[src/rtl/chunk_serial_adder.sv]
// Multi-cycle adder: a + b + cin computed CHUNK bits per clock, LSB slice first,
// with valid/ready handshakes on both sides and ALU-style result flags.
module chunk_serial_adder #(
    parameter int unsigned WIDTH = 32,
    parameter int unsigned CHUNK = 8
) (
    input  logic             clk,
    input  logic             rst,
    input  logic             in_valid,
    output logic             in_ready,
    input  logic [WIDTH-1:0] a,
    input  logic [WIDTH-1:0] b,
    input  logic             cin,
    input  logic             signed_en,
    output logic             out_valid,
    input  logic             out_ready,
    output logic [WIDTH-1:0] final_sum,
    output logic             cout,
    output logic             zero_flag,
    output logic             negative_flag,
    output logic             overflow_flag
);

    localparam int unsigned NCHUNK = WIDTH / CHUNK;
    localparam int unsigned CNT_W  = (NCHUNK > 1) ? $clog2(NCHUNK) : 1;
    localparam int unsigned MSB    = WIDTH - 1;

    typedef enum logic [1:0] {
        S_IDLE,
        S_RUN,
        S_DONE
    } state_t;

    state_t            state;
    state_t            state_next;
    logic [CNT_W-1:0]  cnt;
    logic [WIDTH-1:0]  a_q;
    logic [WIDTH-1:0]  b_q;
    logic [WIDTH-1:0]  sum_q;
    logic              carry_q;
    logic              signed_q;

    logic [CHUNK:0]    slice_c;
    logic [WIDTH-1:0]  sum_c;
    logic              last_c;
    logic              accept_c;

    // State register
    always_ff @(posedge clk) begin
        if (rst) begin
            state <= S_IDLE;
        end else begin
            state <= state_next;
        end
    end

    // Next state plus the current slice add; sum_c is the sum with this slice merged in
    always_comb begin
        state_next = state;
        accept_c   = 1'b0;
        last_c     = (cnt == CNT_W'(NCHUNK - 1));
        slice_c    = {1'b0, a_q[cnt*CHUNK +: CHUNK]}
                   + {1'b0, b_q[cnt*CHUNK +: CHUNK]}
                   + {{CHUNK{1'b0}}, carry_q};
        sum_c      = sum_q;
        sum_c[cnt*CHUNK +: CHUNK] = slice_c[CHUNK-1:0];

        case (state)
            S_IDLE: begin
                if (in_valid) begin
                    accept_c   = 1'b1;
                    state_next = S_RUN;
                end
            end
            S_RUN: begin
                if (last_c) begin
                    state_next = S_DONE;
                end
            end
            S_DONE: begin
                if (out_ready) begin
                    state_next = S_IDLE;
                end
            end
            default: state_next = S_IDLE;
        endcase
    end

    // Operand capture, slice accumulation and registered result/handshake outputs
    always_ff @(posedge clk) begin
        if (rst) begin
            cnt           <= '0;
            a_q           <= '0;
            b_q           <= '0;
            sum_q         <= '0;
            carry_q       <= 1'b0;
            signed_q      <= 1'b0;
            in_ready      <= 1'b1;
            out_valid     <= 1'b0;
            final_sum     <= '0;
            cout          <= 1'b0;
            zero_flag     <= 1'b0;
            negative_flag <= 1'b0;
            overflow_flag <= 1'b0;
        end else begin
            in_ready  <= (state_next == S_IDLE);
            out_valid <= (state_next == S_DONE);

            if (accept_c) begin
                a_q      <= a;
                b_q      <= b;
                carry_q  <= cin;
                signed_q <= signed_en;
                cnt      <= '0;
                sum_q    <= '0;
            end

            if (state == S_RUN) begin
                sum_q   <= sum_c;
                carry_q <= slice_c[CHUNK];
                cnt     <= cnt + CNT_W'(1);
                if (last_c) begin
                    final_sum     <= sum_c;
                    cout          <= slice_c[CHUNK];
                    zero_flag     <= (sum_c == '0);
                    negative_flag <= signed_q & sum_c[MSB];
                    overflow_flag <= signed_q
                                   ? ((a_q[MSB] == b_q[MSB]) && (sum_c[MSB] != a_q[MSB]))
                                   : slice_c[CHUNK];
                end
            end
        end
    end

endmodule
[config.mk]
export PLATFORM = ihp-sg13g2
export DESIGN_NAME = chunk_serial_adder
export DESIGN_NICKNAME = d
export VERILOG_FILES = /design/src/rtl/chunk_serial_adder.sv
export SDC_FILE = /design/constraint.sdc
export NUM_CORES = 1
export LEC_CHECK = 0
export ABC_AREA = 1
export BUFFER_PORTS_ARGS = -buffer_cell sg13g2_buf_2
export CORE_MARGIN = 24
export CORE_UTILIZATION = 55
export CTS_CLUSTER_SIZE = 6
export DETAILED_ROUTE_END_ITERATION = 10
export GPL_TIMING_DRIVEN = 0
export PLACE_DENSITY = 0.89
export SLEW_MARGIN = 10
export SYNTH_ARGS = -nofsm -noshare
export SYNTH_HDL_FRONTEND = slang
export SYNTH_SLANG_ARGS = --single-unit
[constraint.sdc]
create_clock -name clk -period 2.3 [get_ports clk]
set_input_delay 0.69 -clock clk [delete_from_list [all_inputs] [get_ports clk]]
set_output_delay 0.69 -clock clk [all_outputs]
set_load 0.05 [all_outputs]
**After elaboration in Yosys (flattened, before gate mapping)**

Index checks and enable logic that the tools add are counted.

- Add/sub/neg operators: 4
- Eq/ne operators: 6
- Shift-type cells: 4
- Multiplexer cells: 14
- Bitwise operators: 1
- Reductions and logical operators: 6

Operators with widths:

| kind | number |
|---|---|
| 32-bit two-way mux | 2 |
| 32-bit by 6-bit variable part select with 8-bit output | 2 |
| 5-bit negator with 34-bit output | 1 |
| 8-bit by 34-bit variable shift with 32-bit output (first input constant) | 1 |
| 8-bit by 34-bit variable part select with 32-bit output | 1 |
| 32-bit bitwise mux | 1 |
| 32-bit zero test | 1 |
| 2-bit two-way mux | 5 |
| 8-bit by 8-bit adder with 9-bit output | 1 |
| 9-bit by 1-bit adder with 9-bit output | 1 |
| 2-bit == test (second input constant) | 3 |
| 2-bit one-hot mux with 3 select lines | 1 |
| 1-bit two-way mux | 5 |
| 2-bit zero test | 2 |
| 2-bit by 1-bit adder with 2-bit output (second input constant) | 1 |
| 2-bit by 1-bit == test with 1-bit output (second input constant) | 1 |
| 2-bit AND reduction | 1 |
| 2-bit nonzero test | 1 |
| 1-bit bitwise AND | 1 |
| 1-bit == test | 1 |
| 1-bit logical AND | 1 |
| 1-bit inequality test | 1 |

- Bits in registers: 140
- Bits of input ports: 70

**Longest topological paths before layout**

Gate-level depths: netlist (run 1).

- Depth in word-level cells: 8
- Depth in mapped cells: 26
- Mapped depth without buffers: 24

**Least setup slack after synthesis (run 1)**

No wires, ideal clock.

- Path kind: reg2reg
- Start point: reg cnt[0]
- End point: reg zero_flag
- Setup time: 0.126 ns
- Arrival time: 1.773 ns
- Data required time: 2.174 ns
- Path slack: 0.401 ns
- Cell stages (with the launch flop): 24
- Buffers on the path: 2
- Period minus slack after synthesis: 1.899 ns
- Path through: dfrbpq_1 > buf_16 > nand2_2 > buf_8 > o21ai_1 > nor2_1 > xnor2_1 > o21ai_1 > nand2_2 > nand2_2 > nand2_2 > nand2_2 > nand2_2 > nand2_2 > nand2_2 > nand2_2 > nand2_2 > nand2_1 > nand2_2 > nand3_1 > nand2_1 > nor2_2 > nand3_1 > a21oi_1

- Cells in the longest elaborated chain, start to end: 6

Ends and longest elaborated chain:

| item | line | source |
|---|---|---|
| from (decl) | 36 | `logic [CNT_W-1:0] cnt;` |
| from (signal assigned) | 121 | `cnt <= cnt + CNT_W'(1);` |
| 32-bit by 6-bit variable part select with 8-bit output (on tied branches) | 62, 63 |  |
| 8-bit by 8-bit adder with 9-bit output | 63 | `+ {1'b0, b_q[cnt*CHUNK +: CHUNK]}` |
| 9-bit by 1-bit adder with 9-bit output | 64 | `+ {{CHUNK{1'b0}}, carry_q};` |
| 8-bit by 34-bit variable part select with 32-bit output | 66 | `sum_c[cnt*CHUNK +: CHUNK] = slice_c[CHUNK-1:0];` |
| 32-bit bitwise mux | 66 |  |
| 32-bit zero test | 125 | `zero_flag <= (sum_c == '0);` |
| to (signal assigned) | 125 |  |
| to (decl) | 19 | `output logic zero_flag,` |

Parallel ways exist; a longest one is shown, timed or not.
A chain may end at the register's enable or synchronous reset.

**Final worst setup path (run 1)**

Ends and elaborated chain as after synthesis.

==> run summary, run 1 <==
First-pass GRT wire length: 57.9 mm
Pin slew with the least headroom to its limit: 0.278 ns
Non-Filler Cell Area, Final: 17600 um^2
Total clock buffers created by CTS: 49
Fmax achieved: 387 MHz
Warning count from the yosys run: 1
Number of hold violations in the final report: 0
Buffer type at the clock tree root: buf_8
Rel. slew slack: 88.9%
Number of max-slew violations in the final report: 0
Via Count: 8385
Row count: 39
Hold_buf cts: 0
Count of unique library cells instantiated by Yosys: 25
Area of all sequential standard cells: 6760 um^2
Number of max-cap violations: 0
Starting DRC count in detailed routing: 1048
Average routed wire per standard cell: 32.9 um
Setup slack after layout: -0.287 ns
TritonCTS clock tree: done
Number of top-level design ports: 108
Number of synthesized register bits: 138
Setup crit start kind: register
Highest fanout seen on the critical path: 8
Sort of element at the end of the critical path: register
Number of global-route vias before repair: 7724
Most area-hungry cell type in the Yosys netlist: dfrbpq_1
Minimum period implied by the final worst setup slack: 2.59 ns
Violations in the final reports: fanout limit, setup timing
Number of antenna violations at the first check in global routing: 0
Dpl ws: -0.718 ns
First-pass DRT Iterations: 5
Antenna-violating nets left: 0
Seq/Total Area, Yosys: 52.9%
Number of max-fanout violations in the final report: 1
Core area: 22400 um^2
Maximum number of pins on one net before global-route repair: 17
# clock sinks: 138
Die width: 200 um
Diodes inserted: 0
Net count of the finished layout: 1352
Overall die height: 200 um
Part of the cycle the worst path needs: 112%
Result of the run: finished with violations
Tap cells: 0
Crit path kind: register to register
Class of the tightest hold or removal check: register to register
Fraction of final layout cells with drive strength greater than 1: 20.9%
Syn avg cell area: 14.8 um^2
LEAKAGE: 0.466 uW
Count of input and output buffers: 107
Ranking of synthesized cells by area: dfrbpq_1 (53%), a21oi_1 (10%), nand2_1 (9.0%), o21ai_1 (7.0%), inv_1 (4.5%)
# fillers: 774
Final Wtd Congestion: 0.506
IR drop worst, VDD: 7.23 mV
H-tree Lvls: 5
Pwr Density: 413 nW/um^2
Total of endpoints with negative setup slack in the final report: 14
Gate Count Post-Synth: 862
Area growth, synth to finish: 37.6%
Unrepaired setup endpoints after global routing: yes
Data required, critical path: 2.53 ns
Standard cell area after detailed placement: 15200 um^2
Initial Util: 57.0%
Global route total overflow: 0
Sum of net half-perimeters after detailed placement: 25.1 mm
Clock transition time at the flip-flop clock pins of the worst setup and hold paths: 0.03 ns
Clock Path Buffers: 3
Area of the die: 40200 um^2
Routed Wire Length: 42.4 mm
Vias per cell: 6.50
Count of unresolved DRC violations after routing: 0
Netlist area before placement: 12800 um^2
Total area of multi-input combinational cells: 5090 um^2
Arrival time at the worst endpoint: 2.82 ns
Fraction of post-synthesis cell area in the top cell type by area: 52.9%
Setup clock skew after layout: 0.00993 ns
Total Routing Usage GR: 13.1%
Skew-Pair Late Insertion Delay: 0.38 ns
==> state kept, by name, indices dropped and copies added, names as in the netlist <==
register       flops
state              2
negative_flag      1
carry_q            1
overflow_flag      1
zero_flag          1
final_sum         32
b_q               32
signed_q           1
sum_q             31
in_ready           1
a_q               32
cout               1
cnt                2
==> cell usage after synthesis <==
| cell | n |
|---|---|
| a21oi_2 | 1 |
| nor2_1 | 32 |
| nand3_1 | 49 |
| buf_16 | 1 |
| inv_1 | 106 |
| inv_8 | 2 |
| nand2_2 | 17 |
| xnor2_1 | 5 |
| buf_1 | 51 |
| nor2_2 | 6 |
| buf_4 | 1 |
| dfrbpq_1 | 138 |
| a21oi_1 | 144 |
| nand2b_1 | 15 |
| nor2b_1 | 1 |
| nor3_2 | 1 |
| xor2_1 | 5 |
| o21ai_1 | 99 |
| nor3_1 | 2 |
| tiehi | 1 |
| a22oi_1 | 20 |
| a221oi_1 | 2 |
| nand2_1 | 158 |
| buf_8 | 4 |
| buf_2 | 1 |
==> area by class of cell <==
class	instances	share of cell area [%]
multi-input cells	557	29.0
clock buffers	49	8.56
plain buffers	54	2.39
tie cells	138	5.70
flip-flops and latches	138	38.5
inverters	108	3.49
clock inverters	10	0.310
repair buffers	236	12.1
==> worst paths after layout <==
check	from	to	slack, ns	cells after the start
hold / removal	b_q[5]$_SDFFE_PP0P_	b_q[5]$_SDFFE_PP0P_	0.29	2
hold reg to reg	b_q[5]$_SDFFE_PP0P_	b_q[5]$_SDFFE_PP0P_	0.29	2
setup / recovery	cnt[0]$_SDFFE_PP0P_	zero_flag$_SDFFE_PP0P_	-0.29	24
setup reg to reg	cnt[0]$_SDFFE_PP0P_	zero_flag$_SDFFE_PP0P_	-0.29	24
==> placed cells by master (no fill, tap or decap), drive strengths merged <==
cell and count:
a21oi 145, a221oi 2, a22oi 20, buf 339
dfrbpq 138, inv 118, nand2 175, nand2b 15
nand3 49, nor2 38, nor2b 1, nor3 3
o21ai 99, tiehi 138, xnor2 5, xor2 5
==> cells by family (layout without fill, tap and decap cells) <==
| group | count (synthesis) | count (layout) | synth area share (%) |
|---|---|---|---|
| other | 1 | 138 | 0.0568 |
| DFF | 138 | 138 | 52.9 |
| and+or+nand+nor | 281 | 281 | 17.6 |
| xor gates and xnor gates | 10 | 10 | 1.14 |
| AOI/OAI and AO/OA | 266 | 266 | 19.3 |
| buffers and inverters | 166 | 457 | 8.97 |
==> power breakdown <==
part / total (uW) / internal (uW) / switching (uW)
Clock: 3040 / 2070 / 964
Sequential: 3440 / 3390 / 52.1
Combinational: 776 / 259 / 518
Total: 7260 / 5720 / 1530
==> per-stage QoR <==
| stage | TNS, ns | total power [uW] | util (%) | std cells | hold WS [ns] |
|---|---|---|---|---|---|
| after floorplan | 0 | 3800 | - | 999 | 0.266 |
| final | -1.96 | 7260 | 78.4 | 1290 | 0.290 |
| after CTS | -0.0366 | 7060 | 77.3 | 1266 | 0.287 |
| after detailed placement | -12.01 | 4020 | 67.5 | 1162 | 0.280 |
| after global placement | -0.145 | 3970 | 65.7 | 1106 | 0.276 |
| after global routing | -3.14 | 7410 | 78.4 | 1290 | 0.296 |
==> worst max-delay path, cell delays in order (launching register included) <==
cell,delay [ns]
dfrbpq_2,0.27
nor2_2,0.08
buf_8,0.09
buf_16,0.08
nand2_1,0.03
nand2_1,0.06
nor2_2,0.09
nor2_2,0.07
inv_1,0.07
nand2_1,0.08
nand2_2,0.08
nand3_1,0.14
nor2_2,0.10
nand2_1,0.10
nor2_2,0.09
nand2_2,0.07
nor2_2,0.06
nand2_2,0.07
nor2_2,0.07
nand3_1,0.14
nor3_2,0.11
nand3_1,0.11
nor3_2,0.12
nand3_1,0.12
a21oi_1,0.12
==> layer usage <==
| layer | wire length (um) | track usage [%] | up-vias |
|---|---|---|---|
| Metal1 | - | - | 3642 |
| Metal3 | 16800 | 18.7 | 895 |
| Metal2 | 18200 | 31.8 | 3766 |
| Metal4 | 6970 | 3.47 | 82 |
| Metal5 | 473 | 0.220 | - |
==> repair_timing <==
| action | 4_1_cts | 5_1_grt |
|---|---|---|
| resized for setup | 59 | 40 |
| setup endpoints to repair | 38 | 20 |
| setup buffers | 47 | 30 |
| pin swaps | 26 | 41 |
(Power assumes the default switching activity.)
==> run 2, diff against run 1 <==
Settings changed: CELL_PAD_IN_SITES_DETAIL_PLACEMENT from default to 0, CELL_PAD_IN_SITES_GLOBAL_PLACEMENT from default to 1, CORE_UTILIZATION 55 to 45, MAX_ROUTING_LAYER from default to Metal4.
==> run 2 against run 1 <==
Effect of this change:
- global-route usage is 0.11 points lower
- combinational power fell by 12%
- total power down 2.5%
- flip-flop and latch count stayed put
- sequential share of layout area up 0.39 points
- register-to-register slack improved by 0.25 ns
- die area grew 17%
- setup slack improved by 0.25 ns
- the flow still finishes with violations (fanout limit, setup timing)
- clock power decreased by 3%
- via count decreased by 17%
==> run summary, run 2 (same netlist as run 1, synthesis figures left out) <==
Result of the run: finished with violations
Violations in the final reports: fanout limit, setup timing
Final Hold Slack: 0.288 ns (-0.00190 ns)
LEAKAGE: 0.725 uW (+56%)
Highest fanout seen on the critical path: 8 (unchanged)
Starting DRC count in detailed routing: 317 (-70%)
Count of unresolved DRC violations after routing: 0 (unchanged)
Part of the cycle the worst path needs: 102% (-11 points)
Data required, critical path: 2.53 ns (about the same)
Startpoint of the worst-slack reg-to-reg timing path: cnt[0]$_SDFFE_PP0P_
Setup slack of the worst register-to-register path: -0.04 ns (+0.25 ns)
Pin slew with the least headroom to its limit: 0.261 ns (-0.0165 ns)
TritonCTS clock tree: done
# clock sinks: 138 (unchanged)
Total area of multi-input combinational cells: 5030 um^2 (-1.2%)
CP max stage delay: 0.20 ns (-0.07 ns)
Class of the tightest hold or removal check: register to register
# fillers: 1472 (+90%)
Sum of net half-perimeters after detailed placement: 25.8 mm (+2.8%)
Vias per cell: 5.47 (-16%)
CP max-delay cell: dfrbpq_2
Clock Path Buffers: 3 (unchanged)
Core area: 27400 um^2 (+22%)
Row count: 43 (+10%)
Via Count: 6935 (-17%)
Number of top-level design ports: 108 (unchanged)
Pwr Density: 407 nW/um^2 (-1.5%)
Area of the die: 46900 um^2 (+17%)
Overall die height: 217 um (+8.0%)
Count of input and output buffers: 107 (unchanged)
Number of max-cap violations: 0 (unchanged)
Minimum period implied by the final worst setup slack: 2.34 ns (-0.249 ns)
Most common cell after layout, fill and taps aside: tiehi
First-pass DRT Iterations: 4 (-1)
Total of endpoints with negative setup slack in the final report: 1 (-13)
Hold_sp: b_q[22]$_SDFFE_PP0P_
Die width: 217 um (+8.0%)
Area of all sequential standard cells: 6760 um^2 (unchanged)
Number of placed instances, taps included: 1162 (unchanged)
Setup slack after layout: -0.0380 ns (+0.249 ns)
Number of antenna violations at the first check in global routing: 0 (unchanged)
Antenna-violating nets left: 0 (unchanged)
Cell-by-cell listing of the critical path: buf_16 > nand2_2 > buf_8 > buf_16 > o21ai_1 > nor2_1 > xnor2_1 > o21ai_1 > nand2_2 > nand2_2 > nand2_2 > nand2_2 > nand2_2 > nand2_2 > nand2_2 > buf_2 > nand3_1 > nand2_2 > nor2_2 > nand3_1 > nor3_2 > nand3_1 > a21oi_1
Average routed wire per standard cell: 26.3 um (-20%)
Area growth, synth to finish: 36.2%
Skew-Pair Late Insertion Delay: 0.39 ns (about the same)
Initial Util: 46.7% (-10 points)
H-tree Lvls: 5 (unchanged)
Commonest non-fill, non-tap cells in the layout: tiehi (138), a21oi_1 (136), dfrbpq_1 (136), nand2_1 (132), buf_1 (131)
Number of global-route vias before repair: 7164 (-7.3%)
Worst Hold Path Cells: 2 (unchanged)
Number of max-slew violations in the final report: 0 (unchanged)
Crit Reg-Reg Endpoint: zero_flag$_SDFFE_PP0P_
First-pass GRT wire length: 50.0 mm (-14%)
Power, Total: 7070 uW (-2.5%)
Fmax achieved: 428 MHz (+11%)
Number of hold violations in the final report: 0 (unchanged)
Diodes inserted: 0 (unchanged)
Metal4 wire length: 1.32 mm (-81%)
Total Routing Usage GR: 13.0% (-0.11 points)
Most frequent CP cell: nand2_2
Number of max-fanout violations in the final report: 1 (unchanged)
WL Metal2: 16.5 mm (-9.7%)
Routed Wire Length: 33.3 mm (-22%)
Total clock buffers created by CTS: 49 (unchanged)
Number of cells on the worst reg-to-reg path: 23 (-4.2%)
Global route total overflow: 0 (unchanged)
Buffer type at the clock tree root: buf_8
IR drop worst, VDD: 6.93 mV (-4.1%)
Crit path kind: register to register
Metal3 Routed Length: 15.5 mm (-7.4%)
Arrival time at the worst endpoint: 2.57 ns (-0.25 ns)
Largest registers: a_q: 32 flops, b_q: 32 flops, final_sum: 32 flops
Setup clock skew after layout: 0.0305 ns (+0.0206 ns)
Maximum number of pins on one net before global-route repair: 17 (unchanged)
Sort of element at the end of the critical path: register
Final standard cell count with taps included and fillers excluded: 1267 (-1.8%)
Tap cells: 0 (unchanged)
Fraction of final layout cells with drive strength greater than 1: 20.0% (-0.81 points)
Net count of the finished layout: 1329 (-1.7%)
Hold EP: b_q[22]$_SDFFE_PP0P_
Rel. slew slack: 89.6% (+0.66 points)
Dpl ws: -0.789 ns (-0.0712 ns)
Final Wtd Congestion: 0.639 (+26%)
Unrepaired setup endpoints after global routing: yes
Setup crit start kind: register
Clock transition time at the flip-flop clock pins of the worst setup and hold paths: 0.03 ns (about the same)
run 2: cell count changes in the layout (fill, tap and decap cells not counted), sizes merged:
cell | previous run | this run
buf | 339 | 316
run 2: where the power goes:
group | internal [uW] | total (uW) | switching (uW)
Combinational | 250 | 680 | 430
Sequential | 3390 | 3430 | 42.4
Clock | 2070 | 2960 | 889
run 2: critical path, delay by kind of cell (launching register included):
kind	cells	cell delay, ns
AND/OR/NAND/NOR	15	1.18
AO/OA/AOI/OAI	3	0.36
buffers and inverters	4	0.34
flip-flops	1	0.20
XOR/XNOR	1	0.14
run 2: repair_timing:
action	4_1_cts	5_1_grt
endpoints found under the hold margin	0	0
cloned	0	0
setup buffers	40	16
pin swaps	34	30
hold buffers	0	0
setup endpoints to repair	35	12
gates resized for setup	64	20
run 2: per-layer routing:
layer   share of wire (%)  global-route usage [%]
Metal3                 47                    15.8
Metal4                4.0                   0.380
Metal5                  0                       -
Metal2                 49                    22.0
run 2: per-stage QoR:
stage                     cell area, um^2  util [%]  TNS, ns
final                               17400      63.5  -0.0380
after global routing                17400      63.5   -0.574
after CTS                           17300      63.1   -0.228
after detailed placement            15200      55.3   -11.15
after global placement              14700      53.8   -0.273
after floorplan                     13800         -        0
run 2: area by class of cell:
cell class | count | share of cell area (%)
Clock buffer | 49 | 8.64
Timing Repair Buffer | 212 | 11.4
Buffer | 55 | 2.56
Tie cell | 138 | 5.76
Clock inverter | 10 | 0.313
Sequential cell | 138 | 38.9
Inverter | 108 | 3.52
Multi-Input combinational cell | 557 | 28.9
run 2: how the worst max path moves through the flow:
stage | from | endpoint | depth (start not counted)
2_1_floorplan | cnt[0]$_SDFFE_PP0P_ | zero_flag$_SDFFE_PP0P_ | 23
3_3_place_gp | cnt[0]$_SDFFE_PP0P_ | zero_flag$_SDFFE_PP0P_ | 20
3_5_place_dp | cnt[0]$_SDFFE_PP0P_ | zero_flag$_SDFFE_PP0P_ | 23
4_1_cts | cnt[0]$_SDFFE_PP0P_ | zero_flag$_SDFFE_PP0P_ | 22
5_1_grt | cnt[0]$_SDFFE_PP0P_ | zero_flag$_SDFFE_PP0P_ | 20
6_report | cnt[0]$_SDFFE_PP0P_ | zero_flag$_SDFFE_PP0P_ | 23
